File: config.mk
export PLATFORM = ihp-sg13g2
export DESIGN_NAME = ula_multdiv
export DESIGN_NICKNAME = d
export VERILOG_FILES = /design/src/rtl/ula_pkg.sv /design/src/rtl/ula_iter_core.sv /design/src/rtl/ula_multdiv.sv
export SDC_FILE = /design/constraint.sdc
export NUM_CORES = 1
export LEC_CHECK = 0
export ABC_AREA = 1
export BUFFER_PORTS_ARGS = -buffer_cell sg13g2_buf_4
export CAP_MARGIN = 30
export CORE_MARGIN = 22
export CORE_UTILIZATION = 47
export DETAILED_ROUTE_END_ITERATION = 12
export HOLD_SLACK_MARGIN = 0.1
export MAX_ROUTING_LAYER = Metal4
export PLACE_DENSITY_LB_ADDON = 0.25
export SETUP_SLACK_MARGIN = 0.3
export SLEW_MARGIN = 20
export SYNTH_ARGS = -nofsm -noshare
export SYNTH_HDL_FRONTEND = slang
export SYNTH_HIERARCHICAL = 1
export SYNTH_SLANG_ARGS = --single-unit
export TNS_END_PERCENT = 100
File: constraint.sdc
create_clock -name clk -period 4.2 [get_ports clk]
set_input_delay 0.63 -clock clk [delete_from_list [all_inputs] [get_ports clk]]
set_output_delay 0.63 -clock clk [all_outputs]
set_load 0.01 [all_outputs]
File: src/rtl/ula_pkg.sv
// ula_pkg: op codes and FSM state encoding for ula_multdiv.
// The DIV state exists only when ULA_DIV_EN is defined.
package ula_pkg;
  localparam logic [3:0] ULA_ADD   = 4'h0;
  localparam logic [3:0] ULA_SUB   = 4'h1;
  localparam logic [3:0] ULA_AND   = 4'h2;
  localparam logic [3:0] ULA_OR    = 4'h3;
  localparam logic [3:0] ULA_XOR   = 4'h4;
  localparam logic [3:0] ULA_NOR   = 4'h5;
  localparam logic [3:0] ULA_SLT   = 4'h6;
  localparam logic [3:0] ULA_SLTU  = 4'h7;
  localparam logic [3:0] ULA_MULT  = 4'h8;
  localparam logic [3:0] ULA_MULTU = 4'h9;
  localparam logic [3:0] ULA_DIV   = 4'hA;
  localparam logic [3:0] ULA_DIVU  = 4'hB;
  localparam logic [3:0] ULA_MFHI  = 4'hC;
  localparam logic [3:0] ULA_MFLO  = 4'hD;
  localparam logic [3:0] ULA_MTHI  = 4'hE;
  localparam logic [3:0] ULA_MTLO  = 4'hF;
  localparam logic [1:0] ST_IDLE = 2'd0;
  localparam logic [1:0] ST_MUL  = 2'd1;
`ifdef ULA_DIV_EN
  localparam logic [1:0] ST_DIV  = 2'd2;
`endif
  localparam logic [1:0] ST_FIN  = 2'd3;
endpackage

File: src/rtl/ula_iter_core.sv
// ula_iter_core: shift-add multiplier / restoring divider on operand magnitudes, one bit per cycle.
// Divider datapath present only with ULA_DIV_EN; hi/lo carry the sign-corrected result.
module ula_iter_core #(parameter int WIDTH = 32) (
  input  logic             clk,
  input  logic             reset,
  input  logic             load,
  input  logic             is_signed,
  input  logic             is_div,
  input  logic [WIDTH-1:0] a,
  input  logic [WIDTH-1:0] b,
  output logic             busy,
  output logic             last,
  output logic [WIDTH-1:0] hi,
  output logic [WIDTH-1:0] lo
);
  localparam int CW = $clog2(WIDTH);
  logic [2*WIDTH:0] acc_q, acc_d;
  logic [WIDTH-1:0] mag_q, mag_d, ma, mb;
  logic [CW-1:0] cnt_q, cnt_d;
  logic run_q, run_d, neg_q, neg_d;
  logic [WIDTH:0] sum;
  logic [2*WIDTH-1:0] prod;
`ifdef ULA_DIV_EN
  logic div_q, div_d, rneg_q, rneg_d;
  logic [2*WIDTH:0] sh;
  logic [WIDTH+1:0] diff;
`else
  logic unused_div;
  assign unused_div = is_div;
`endif
  assign busy = run_q;
  assign last = run_q && cnt_q == CW'(WIDTH-1);
  always_comb begin
    ma = is_signed && a[WIDTH-1] ? -a : a;
    mb = is_signed && b[WIDTH-1] ? -b : b;
    sum = acc_q[2*WIDTH:WIDTH] + (acc_q[0] ? {1'b0, mag_q} : '0);
    prod = neg_q ? -acc_q[2*WIDTH-1:0] : acc_q[2*WIDTH-1:0];
    acc_d = acc_q;
    mag_d = mag_q;
    cnt_d = cnt_q;
    run_d = run_q;
    neg_d = neg_q;
`ifdef ULA_DIV_EN
    div_d = div_q;
    rneg_d = rneg_q;
    sh = acc_q << 1;
    diff = {1'b0, sh[2*WIDTH:WIDTH]} - {2'b00, mag_q};
    hi = div_q ? (rneg_q ? -acc_q[2*WIDTH-1:WIDTH] : acc_q[2*WIDTH-1:WIDTH]) : prod[2*WIDTH-1:WIDTH];
    lo = div_q ? (neg_q ? -acc_q[WIDTH-1:0] : acc_q[WIDTH-1:0]) : prod[WIDTH-1:0];
`else
    hi = prod[2*WIDTH-1:WIDTH];
    lo = prod[WIDTH-1:0];
`endif
    if (load) begin
      run_d = 1'b1;
      cnt_d = '0;
      neg_d = is_signed && (a[WIDTH-1] ^ b[WIDTH-1]);
`ifdef ULA_DIV_EN
      div_d = is_div;
      rneg_d = is_signed && a[WIDTH-1];
      acc_d = {{(WIDTH+1){1'b0}}, is_div ? ma : mb};
      mag_d = is_div ? mb : ma;
`else
      acc_d = {{(WIDTH+1){1'b0}}, mb};
      mag_d = ma;
`endif
    end else if (run_q) begin
      cnt_d = cnt_q + CW'(1);
      run_d = !last;
`ifdef ULA_DIV_EN
      acc_d = div_q ? (diff[WIDTH+1] ? sh : {diff[WIDTH:0], sh[WIDTH-1:1], 1'b1}) : {sum, acc_q[WIDTH-1:0]} >> 1;
`else
      acc_d = {sum, acc_q[WIDTH-1:0]} >> 1;
`endif
    end
  end
  always_ff @(posedge clk) begin
    if (reset) begin
      acc_q <= '0;
      mag_q <= '0;
      cnt_q <= '0;
      run_q <= 1'b0;
      neg_q <= 1'b0;
`ifdef ULA_DIV_EN
      div_q <= 1'b0;
      rneg_q <= 1'b0;
`endif
    end else begin
      acc_q <= acc_d;
      mag_q <= mag_d;
      cnt_q <= cnt_d;
      run_q <= run_d;
      neg_q <= neg_d;
`ifdef ULA_DIV_EN
      div_q <= div_d;
      rneg_q <= rneg_d;
`endif
    end
  end
endmodule

File: src/rtl/ula_multdiv.sv
// ula_multdiv: sequential ALU with single-cycle ops, iterative MULT/DIV into HI/LO and start/busy/done.
// Define ULA_DIV_EN to build the divider; otherwise DIV/DIVU complete in one cycle with no effect.
module ula_multdiv import ula_pkg::*; #(parameter int WIDTH = 32) (
  input  logic             clk,
  input  logic             reset,
  input  logic [WIDTH-1:0] a_in,
  input  logic [WIDTH-1:0] b_in,
  input  logic [3:0]       ula_op,
  input  logic             start,
  output logic             busy,
  output logic             done,
  output logic [WIDTH-1:0] result,
  output logic             zero,
  output logic             overflow,
  output logic             div_zero
);
  logic [1:0] state_q, state_d;
  logic [WIDTH-1:0] hi_q, hi_d, lo_q, lo_d, res_q, res_d, alu, sum_ab, dif_ab, core_hi, core_lo;
  logic zero_q, zero_d, ovf_q, ovf_d, done_q, done_d, dz_q, dz_d;
  logic alu_ovf, single, core_load, core_busy, core_last;
`ifdef ULA_DIV_EN
  logic dzc_q, dzc_d;
  logic [WIDTH-1:0] opa_q, opa_d;
`endif
  assign busy = state_q != ST_IDLE || core_busy;
  assign done = done_q;
  assign result = res_q;
  assign zero = zero_q;
  assign overflow = ovf_q;
  assign div_zero = dz_q;
  assign sum_ab = a_in + b_in;
  assign dif_ab = a_in - b_in;
  assign single = !ula_op[3] || ula_op[3:2] == 2'b11;
  ula_iter_core #(.WIDTH(WIDTH)) u_core (
    .clk(clk), .reset(reset), .load(core_load), .is_signed(!ula_op[0]), .is_div(ula_op[1]),
    .a(a_in), .b(b_in), .busy(core_busy), .last(core_last), .hi(core_hi), .lo(core_lo)
  );
  always_comb begin
    case (ula_op)
      ULA_ADD:  alu = sum_ab;
      ULA_SUB:  alu = dif_ab;
      ULA_AND:  alu = a_in & b_in;
      ULA_OR:   alu = a_in | b_in;
      ULA_XOR:  alu = a_in ^ b_in;
      ULA_NOR:  alu = ~(a_in | b_in);
      ULA_SLT:  alu = {{(WIDTH-1){1'b0}}, $signed(a_in) < $signed(b_in)};
      ULA_SLTU: alu = {{(WIDTH-1){1'b0}}, a_in < b_in};
      ULA_MFHI: alu = hi_q;
      ULA_MFLO: alu = lo_q;
      default:  alu = a_in;
    endcase
    alu_ovf = ula_op == ULA_ADD ? a_in[WIDTH-1] == b_in[WIDTH-1] && sum_ab[WIDTH-1] != a_in[WIDTH-1] :
              ula_op == ULA_SUB ? a_in[WIDTH-1] != b_in[WIDTH-1] && dif_ab[WIDTH-1] != a_in[WIDTH-1] : 1'b0;
    state_d = state_q;
    hi_d = hi_q;
    lo_d = lo_q;
    res_d = res_q;
    zero_d = zero_q;
    ovf_d = ovf_q;
    dz_d = dz_q;
    done_d = 1'b0;
    core_load = 1'b0;
`ifdef ULA_DIV_EN
    dzc_d = dzc_q;
    opa_d = opa_q;
`endif
    case (state_q)
      ST_IDLE: if (start) begin
        ovf_d = alu_ovf;
        if (single) begin
          done_d = 1'b1;
          if (ula_op[3:1] != 3'b111) begin
            res_d = alu;
            zero_d = alu == '0;
          end
          hi_d = ula_op == ULA_MTHI ? a_in : hi_q;
          lo_d = ula_op == ULA_MTLO ? a_in : lo_q;
        end else if (!ula_op[1]) begin
          core_load = 1'b1;
          state_d = ST_MUL;
        end else begin
`ifdef ULA_DIV_EN
          dz_d = b_in == '0;
          dzc_d = b_in == '0;
          opa_d = a_in;
          core_load = b_in != '0;
          state_d = b_in == '0 ? ST_FIN : ST_DIV;
`else
          done_d = 1'b1;
`endif
        end
      end
      ST_MUL: state_d = core_last ? ST_FIN : ST_MUL;
`ifdef ULA_DIV_EN
      ST_DIV: state_d = core_last ? ST_FIN : ST_DIV;
      default: begin
        hi_d = dzc_q ? opa_q : core_hi;
        lo_d = dzc_q ? '1 : core_lo;
        state_d = ST_IDLE;
        done_d = 1'b1;
      end
`else
      default: begin
        hi_d = core_hi;
        lo_d = core_lo;
        state_d = ST_IDLE;
        done_d = 1'b1;
      end
`endif
    endcase
  end
  always_ff @(posedge clk) begin
    if (reset) begin
      state_q <= ST_IDLE;
      hi_q <= '0;
      lo_q <= '0;
      res_q <= '0;
      zero_q <= 1'b1;
      ovf_q <= 1'b0;
      done_q <= 1'b0;
      dz_q <= 1'b0;
`ifdef ULA_DIV_EN
      dzc_q <= 1'b0;
      opa_q <= '0;
`endif
    end else begin
      state_q <= state_d;
      hi_q <= hi_d;
      lo_q <= lo_d;
      res_q <= res_d;
      zero_q <= zero_d;
      ovf_q <= ovf_d;
      done_q <= done_d;
      dz_q <= dz_d;
`ifdef ULA_DIV_EN
      dzc_q <= dzc_d;
      opa_q <= opa_d;
`endif
    end
  end
endmodule

Word-level counts from Yosys, hierarchy flattened
Cells that the tools add are included.
Widths: inputs -> output; s select.

word-level totals
  flip-flop bits (word level) = 204
  input port bits = 71
  memory bits (read-only) = 0
  bits in writable memories = 0
  memories kept = 0
  output and inout bits = 37
  logic and storage cells = 107
  latch bits = 0

cells by class
  equality and inequality tests = 25
  muxes and demuxes = 32
  order comparisons = 2
  multipliers = 0
  reductions and logical operators = 22
  divide/modulo/power cells = 0
  shift-type cells = 0
  bitwise operators = 6
  $add $sub $neg = 7

operators with widths
  kind                 count
  $mux 32              11
  $pmux 32 s10         1
  $pmux 32 s2          2
  $lt 32x32->1         2
  $mux 64              1
  $neg 32->32          2
  $neg 64->64          1
  $add 32x32->33       1
  $add 32x32->32       1
  $and 32x32->32       1
  $logic_not 32->1     1
  $not 32->32          1
  $or 32x32->32        1
  $sub 32x32->32       1
  $xor 32x32->32       1
  $eq 4x3->1 const B   4
  $eq 4x4->1 const B   4
  $ne 2x2->1 const B   6
  $reduce_and 4->1     3
  $mux 1               11
  $eq 4x2->1 const B   2
  $mux 2               4
  $logic_and 1x1->1    6
  $add 5x1->5 const B  1
  other kinds (19)     25

Logic depth before layout (Yosys ltp)
Gate-level depths: netlist of the first run.

  depth after elaboration = 6
  gate-level depth with buffers = 51
  mapped depth without buffers = 51

By module
The synthesis of the first run kept the hierarchy.

by module, submodules not included
  module         cells an instance  area an instance (um^2)  times used
  ula_multdiv    1,370              15,843.6                 1
  ula_iter_core  1,201              14,912.6                 1

Worst setup path before layout of the first run
Ideal clock, no wire load.

  kind = input -> register
  from = input a_in[1]
  to = register zero_q (netlist: zero)
  path buffers = 1
  data arrival time = 3.212 ns
  cell stages on the path = 39
  setup slack = 0.871 ns
  cell sequence = buf_8 xor2_1 nand2_2 nand2_2 a21oi_2 a21oi_2 nand2_2 nand2_2 nand2_2 nand2_1 nand2_2 nand2_2 nand2_1 nand2b_2 nand3_1 nand2_2 nand3_1 nor2b_1 [... 3 more ...] nand3_1 nand2b_1 nor2_1 nand2_1 nor2_1 nor2b_1 nand3_1 nor2_1 nand2_1 nor3_1 nand4_1 nor2_1 nand3_1 nor2_1 nand2_1 nor2_1 nand3_1 nand2_1

between the ends
  word-level cells in the longest chain between the ends = 4

RTL lines
  what                                                                    RTL line            RTL
  from (decl)                                                             ula_multdiv.sv:6    input logic [WIDTH-1:0] a_in,
  parallel branches: the longest is 2 deep, another holds $sub 32x32->32  -
  $pmux 32 s10 *                                                          ula_multdiv.sv:39   case (ula_op)
  $logic_not 32->1 *                                                      ula_multdiv.sv:74   zero_d = alu == '0;
  to (signal assigned)                                                    ula_multdiv.sv:131  zero_q <= zero_d;
  to (decl)                                                               ula_multdiv.sv:19   logic zero_q, zero_d, ovf_q, ovf_d, done_q, done_d, dz_q, dz_d;

Every way passes the cells marked *.
A chain may end at the register's enable or synchronous reset.

Final worst setup path of the first run
  from = register u_core.acc_q[2]
  to = register hi_q[23]

between the ends
  word-level cells in the longest chain between the ends = 3

RTL lines
  what                    RTL line             RTL
  from (decl)             ula_iter_core.sv:17  logic [2*WIDTH:0] acc_q, acc_d;
  from (signal assigned)  ula_iter_core.sv:79  acc_q <= '0;
  from (signal assigned)  ula_iter_core.sv:89  acc_q <= acc_d;
  $neg 64->64             ula_iter_core.sv:37  prod = neg_q ? -acc_q[2*WIDTH-1:0] : acc_q[2*WIDTH-1:0];
  $mux 64                 ula_iter_core.sv:37
  named net core_hi[23]   ula_multdiv.sv:18    logic [WIDTH-1:0] hi_q, hi_d, lo_q, lo_d, res_q, res_d, alu, sum_ab, dif_ab, core_hi, core_lo;
  $pmux 32 s2             ula_multdiv.sv:67    case (state_q)
  to (signal assigned)    ula_multdiv.sv:128   hi_q <= hi_d;
  to (decl)               ula_multdiv.sv:18

The timed path passes the listed nets, and every way through them passes these cells.

==> impl_metrics.yaml, run 1 <==
clock_tree:
  clk_pin_slew_ps: 30
  htree_levels: 2
  tritoncts: "built"
  cts.sinks: 204
  clk_path_buf_depth: 3
  cts_buffers: 31
  worstSkewPairLatency_ps: 320
  clockRootBuffer: "buf_8"
power_and_ir_drop:
  ir_drop_uv: 5960
  power.density_mw_per_mm2: 146
  p_leak_nw: 1970
  power_mw: 5.19
global_route:
  overflow: 0
  grt_pass1_wl_um: 116000
  antenna_found_initial: 0
  grt_usage_pct: 15.0
  grt_pass1_vias: 17784
  grt_max_degree: 9
outcome:
  status: "completed"
logic_synthesis:
  yosysMostFrequentCell: "a21oi_1"
  yosysWarnings: 4
  ys_seq_elements: 204
  synth.cell_area_sq_mm: 0.0308
  synth_top_cell_area_share_pct: 32.5
  ys_seq_area_share_pct: 32.5
  synth_area_leaders: "dfrbpq_1 (32%), a21oi_1 (10%), o21ai_1 (10%)"
  synthFlopType: "dfrbpq_1"
  yosys.cell_types.count: 36
  synth_commonest_cells: "a21oi_1 (353), o21ai_1 (340), nand2_1 (322)"
  avgSynthCellArea_sq_um: 12.0
  synth_top_area_cell: "dfrbpq_1"
  syn_inst: 2571
placement:
  dp_hpwl_um: 62600
  gp_congestion: 0.619
  portBuffers: 106
  placed_cell_area_sq_mm: 0.0339
cells_and_area:
  n_antenna_cell: 0
  fin_util_pct: 55.0
  nets: 3051
  fin_area_sq_mm: 0.0355
  fill_cells: 3830
  area_growth_pct: 15.6
  drive_above_1_share_pct: 9.49
critical_path:
  critPathLaunch: "u_core/acc_q[2]$_SDFFE_PP0P_"
  end_kind: "flip-flop"
  path_max_fanout: 4
  r2r_start: "u_core/acc_q[2]$_SDFFE_PP0P_"
  r2r_cells: 34
  path_common_cell: "nor2_2"
  critical-path-max-stage-delay_ps: 190
  r2r-end: "hi_q[23]$_SDFFE_PP0P_"
  critical_path_class: "flip-flop to flip-flop"
  regToRegSetupSlack_ps: 480
  required_ps: 4380
  cp_slowest_cell: "nand4_1"
  cp_data_arrival_time_ps: 3910
  critPathLaunchType: "flip-flop"
sta:
  setup-tns-final_ps: 0
  skew_ps: 9.87
  final_max_slew_viol_count: 0
  max_slew_margin_pct: 82.8
  fanout_violations: 0
  hold_viol: 0
  final-setup-viol-count: 0
  finalWorstPathRequiredPeriod_ps: 3720
  tightestPinTransition_ps: 432
  rsz0062_at_grt: "yes"
  fmax_ghz: 0.269
  fin_crit_sh_pct: 88.6
detailed_routing:
  vias_per_cell: 6.07
  drtIter0Drc: 1249
  wl_per_cell_um: 25.6
  drt.antenna.violating_nets: 0
  drc: 0
  routed_wl_um: 76300
  first_pass_iters: 5
  vias: 18099
worst_hold_path:
  min_path_type: "flip-flop to flip-flop"
  min_to: "state_q[0]$_SDFFE_PP0P_"
  hold_path_depth: 1
  min_from: "state_q[1]$_SDFFE_PP0P_"
floorplanning:
  die_area_sq_mm: 0.0899
  n_tap_cell: 0
  core_area_sq_mm: 0.0647
  ioPinCount: 108
  rows: 67
  die_w_um: 300
  dieHeight_um: 300
  start_util_pct: 47.6
flow_run:
  drv_cap: 0
## how the worst max path moves through the flow
stage	end	slack, ps	depth (start not counted)
final	hi_q[23]$_SDFFE_PP0P_	480	34
after global routing	hi_q[23]$_SDFFE_PP0P_	220	34
after CTS	hi_q[23]$_SDFFE_PP0P_	510	33
after detailed placement	u_core/acc_q[31]$_SDFFE_PP0P_	240	27
after global placement	u_core/acc_q[31]$_SDFFE_PP0P_	250	27
after floorplan	zero$_SDFFE_PP1P_	870	39
## worst max-delay path, delay by kind of cell, from the launching register on
kind | cells | cell delay, ps
AOI/OAI and AO/OA | 3 | 340
xor gates and xnor gates | 1 | 140
buffers and inverters | 3 | 210
DFF | 1 | 180
and+or+nand+nor | 27 | 2700
## kinds of logic after synthesis
kind of cell              share of synthesized area [%]
AOI/OAI and AO/OA                                  23.9
xor gates and xnor gates                           6.56
buffers and inverters                              8.76
DFF                                                32.5
other                                            0.0708
and+or+nand+nor                                    28.2
## sequential cells by signal, indices dropped and copies added (netlist names)
signal	cells
done	1
hi_q	32
zero	1
lo_q	32
overflow	1
state_q	2
u_core/neg_q	1
u_core/cnt_q	5
u_core/busy	1
u_core/acc_q	64
u_core/mag_q	32
result	32
## metrics by stage
step	hold WS (ps)	worst slack, ps	std cells
3_5_place_dp	264	237	2920
4_1_cts	272	505	2954
6_report	269	477	2981
5_1_grt	282	222	2981
3_3_place_gp	263	254	2920
2_1_floorplan	249	871	2773
## repair_timing
action	4_1_cts	5_1_grt
hold buffers	0	0
resized for setup	0	7
setup endpoints to repair	0	10
setup buffers	0	27
## cells in the final DEF (no fill, tap or decap)
cell type	synthesis	layout
nand2_1	322	321
inv_2	4	3
nand2_2	86	87
nand4_1	19	19
buf_16	1	28
buf_4	11	106
tiehi	2	204
a221oi_1	23	23
inv_1	275	275
a22oi_1	40	40
xor2_1	26	26
or2_1	4	4
nor2_2	29	29
inv_8	1	1
dfrbpq_1	204	201
nor4_1	10	10
buf_8	1	5
nand2b_1	42	42
nor3_1	55	54
nor3_2	6	7
and3_1	5	5
nor2_1	266	266
dfrbpq_2	0	3
nand2b_2	1	1
nand3b_1	24	24
xnor2_1	113	113
buf_1	122	205
buf_2	4	2
inv_4	0	2
tielo	1	1
o21ai_1	340	340
and2_1	9	9
nor2b_2	1	1
a21oi_1	353	352
a21o_1	16	16
nor2b_1	40	40
nand3_1	108	108
a21oi_2	7	8
## layout make-up
| type | instances | area, sq um | area share (%) |
|---|---|---|---|
| Multi-Input combinational cell | 1945 | 18100 | 50.8 |
| Sequential cell | 204 | 10000 | 28.1 |
| Timing Repair Buffer | 313 | 3040 | 8.57 |
| Inverter | 280 | 1550 | 4.35 |
| Tie cell | 205 | 1490 | 4.19 |
| Clock buffer | 33 | 1390 | 3.91 |
| Clock inverter | 1 | 10.9 | 0.0306 |
## per-layer routing
| metal | global-route usage (%) | up-vias | part of all wire, % | routed length, um |
|---|---|---|---|---|
| Metal5 | - | - | 0 | 0 |
| Metal4 | 0.484 | 0 | 5.1 | 3910 |
| Metal3 | 18.4 | 603 | 47 | 36000 |
| Metal2 | 25.2 | 8189 | 48 | 36400 |
| Metal1 | - | 9307 | - | - |
## power breakdown
part / switching, mW / total, mW / internal [mW]
Combinational: 0.499 / 0.773 / 0.274
Clock: 0.614 / 1.67 / 1.05
Sequential: 0.0315 / 2.75 / 2.72
Note: power is estimated with default switching activity, not from simulation.
==> run 2, diff against run 1 <==
--- a/config.mk
+++ b/config.mk
@@ -6,7 +6,7 @@
 export NUM_CORES = 1
 export LEC_CHECK = 0
 export ABC_AREA = 1
-export BUFFER_PORTS_ARGS = -buffer_cell sg13g2_buf_4
+export BUFFER_PORTS_ARGS = -buffer_cell sg13g2_buf_2
 export CAP_MARGIN = 30
 export CORE_MARGIN = 22
 export CORE_UTILIZATION = 47
==> impl_metrics.yaml, run 2 (synthesized netlist as in run 1, its figures left out) <==
detailed_routing:
  drc: 0
  routed_wl_um: 76800
  wl_per_cell_um: 25.9
  drtIter0Drc: 1215
  vias_per_cell: 6.10
  first_pass_iters: 5
  drt.antenna.violating_nets: 0
  vias: 18099
sta:
  fin_crit_sh_pct: 87.5
  fmax_ghz: 0.272
  hold_viol: 0
  tightestPinTransition_ps: 511
  finalWorstPathRequiredPeriod_ps: 3680
  max_slew_margin_pct: 79.6
  final_max_slew_viol_count: 0
  fin_ws_ps: 523
  final-setup-viol-count: 0
  skew_ps: 10.0
  fanout_violations: 0
  setup-tns-final_ps: 0
  rsz0062_at_grt: "yes"
floorplanning:
  die_w_um: 300
  dieHeight_um: 300
  n_tap_cell: 0
  start_util_pct: 47.6
  core_area_sq_mm: 0.0647
  rows: 67
  die_area_sq_mm: 0.0899
  ioPinCount: 108
power_and_ir_drop:
  power_mw: 5.14
  ir_drop_uv: 6200
  p_leak_nw: 1990
  power.density_mw_per_mm2: 148
placement:
  dp_hpwl_um: 63300
  pre_cts_ws_ps: 239
  placed_cell_area_sq_mm: 0.0334
  portBuffers: 106
  place_inst: 2929
  gp_congestion: 0.619
global_route:
  grt_pass1_wl_um: 117000
  grt_usage_pct: 15.2
  grt_max_degree: 9
  grt_pass1_vias: 17940
  antenna_found_initial: 0
  overflow: 0
clock_tree:
  clk_pin_slew_ps: 30
  tritoncts: "built"
  clockRootBuffer: "buf_8"
  cts_buffers: 31
  clk_path_buf_depth: 3
  htree_levels: 2
  worstSkewPairLatency_ps: 320
  cts.sinks: 204
cells_and_area:
  final_common_cell: "a21oi_1"
  largest_register: "u_core/acc_q"
  fin_area_sq_mm: 0.0349
  n_antenna_cell: 0
  drive_above_1_share_pct: 9.47
  nets: 3038
  largest_reg_flops: 64
  most-common-layout-cells: "a21oi_1 (353), o21ai_1 (340), nand2_1 (321)"
  stdcell_count: 2968
  area_growth_pct: 13.3
worst_hold_path:
  min_path_type: "flip-flop to flip-flop"
critical_path:
  required_ps: 4370
  end_kind: "flip-flop"
  path_max_fanout: 5
  critPathLaunchType: "input pin"
  cp_data_arrival_time_ps: 3840
  critical_path_class: "input pin to flip-flop"
flow_run:
  drv_cap: 0
outcome:
  status: "completed"
==> run 2: changes by cell type in the layout (fill, tap and decap cells not counted), moves of 2 or more <==
| cell | delta |
|---|---|
| dfrbpq_2 | -3 |
| dfrbpq_1 | +3 |
| buf_4 | -106 |
| inv_2 | +2 |
| buf_1 | -15 |
| buf_2 | +108 |
==> run 2: critical path: stages <==
cell      delay [ps]
buf_2             90
inv_1            100
nand3_1          140
or2_1            160
nor2_1            90
nand2b_1          90
nor2_1            90
nand2b_1          90
or2_1            140
nor2_1           100
nand2b_1          90
nor2_1            90
nand2b_1         110
nor3_1           160
nand2b_1         100
nor2_1            90
nand2_1           80
or2_1            130
nor2_2            80
nand3b_1         150
nor3_1           210
nand2_2          140
nor3_2           150
nand3_1          160
o21ai_1          160
nand3_1          100
a221oi_1         140
==> run 2: layout make-up <==
| class | instances | area (sq um) |
|---|---|---|
| multi-input cells | 1945 | 18100 |
| repair buffers | 300 | 2380 |
| inverters | 280 | 1550 |
| clock buffers | 33 | 1390 |
| flip-flops and latches | 204 | 9990 |
| clock inverters | 1 | 10.9 |
| fillers | 3871 | 29800 |
| tie cells | 205 | 1490 |
==> run 2: timing repair <==
| action | 4_1_cts | 5_1_grt |
|---|---|---|
| endpoints found under the setup margin | 0 | 5 |
| hold buffers | 0 | 0 |
| resized for setup | 0 | 3 |
| setup buffers | 0 | 5 |
==> run 2: through the flow <==
step	hold slack (ps)	util (%)
4_1_cts	281	53.8
3_3_place_gp	265	51.7
2_1_floorplan	249	-
5_1_grt	296	53.9
6_report	279	53.9
3_5_place_dp	274	51.7
==> run 2: report_power, final <==
group | total [mW] | internal (mW) | switching (mW)
clock network | 1.67 | 1.05 | 0.614
logic | 0.726 | 0.235 | 0.491
registers | 2.75 | 2.72 | 0.0311
total | 5.14 | 4.01 | 1.14
==> run 2: layer usage <==
metal | wire length [um] | part of all wire (%) | vias up | GRT usage [%]
Metal3 | 35500 | 46 | 652 | 18.5
Metal5 | 0 | 0 | - | -
Metal2 | 36800 | 48 | 8173 | 25.9
Metal1 | - | - | 9274 | -
Metal4 | 4460 | 5.8 | 0 | 0.340
==> run 2: final timing paths <==
path                                      from                       endpoint  slack (ps)  cells past startpoint
setup / recovery                       b_in[1]  u_core/acc_q[31]$_SDFFE_PP0P_         520                     27
hold / removal         state_q[1]$_SDFFE_PP0P_        state_q[0]$_SDFFE_PP0P_         280                      1
setup reg to reg  u_core/acc_q[1]$_SDFFE_PP0P_          hi_q[19]$_SDFFE_PP0P_         630                     32
hold reg to reg        state_q[1]$_SDFFE_PP0P_        state_q[0]$_SDFFE_PP0P_         280                      1
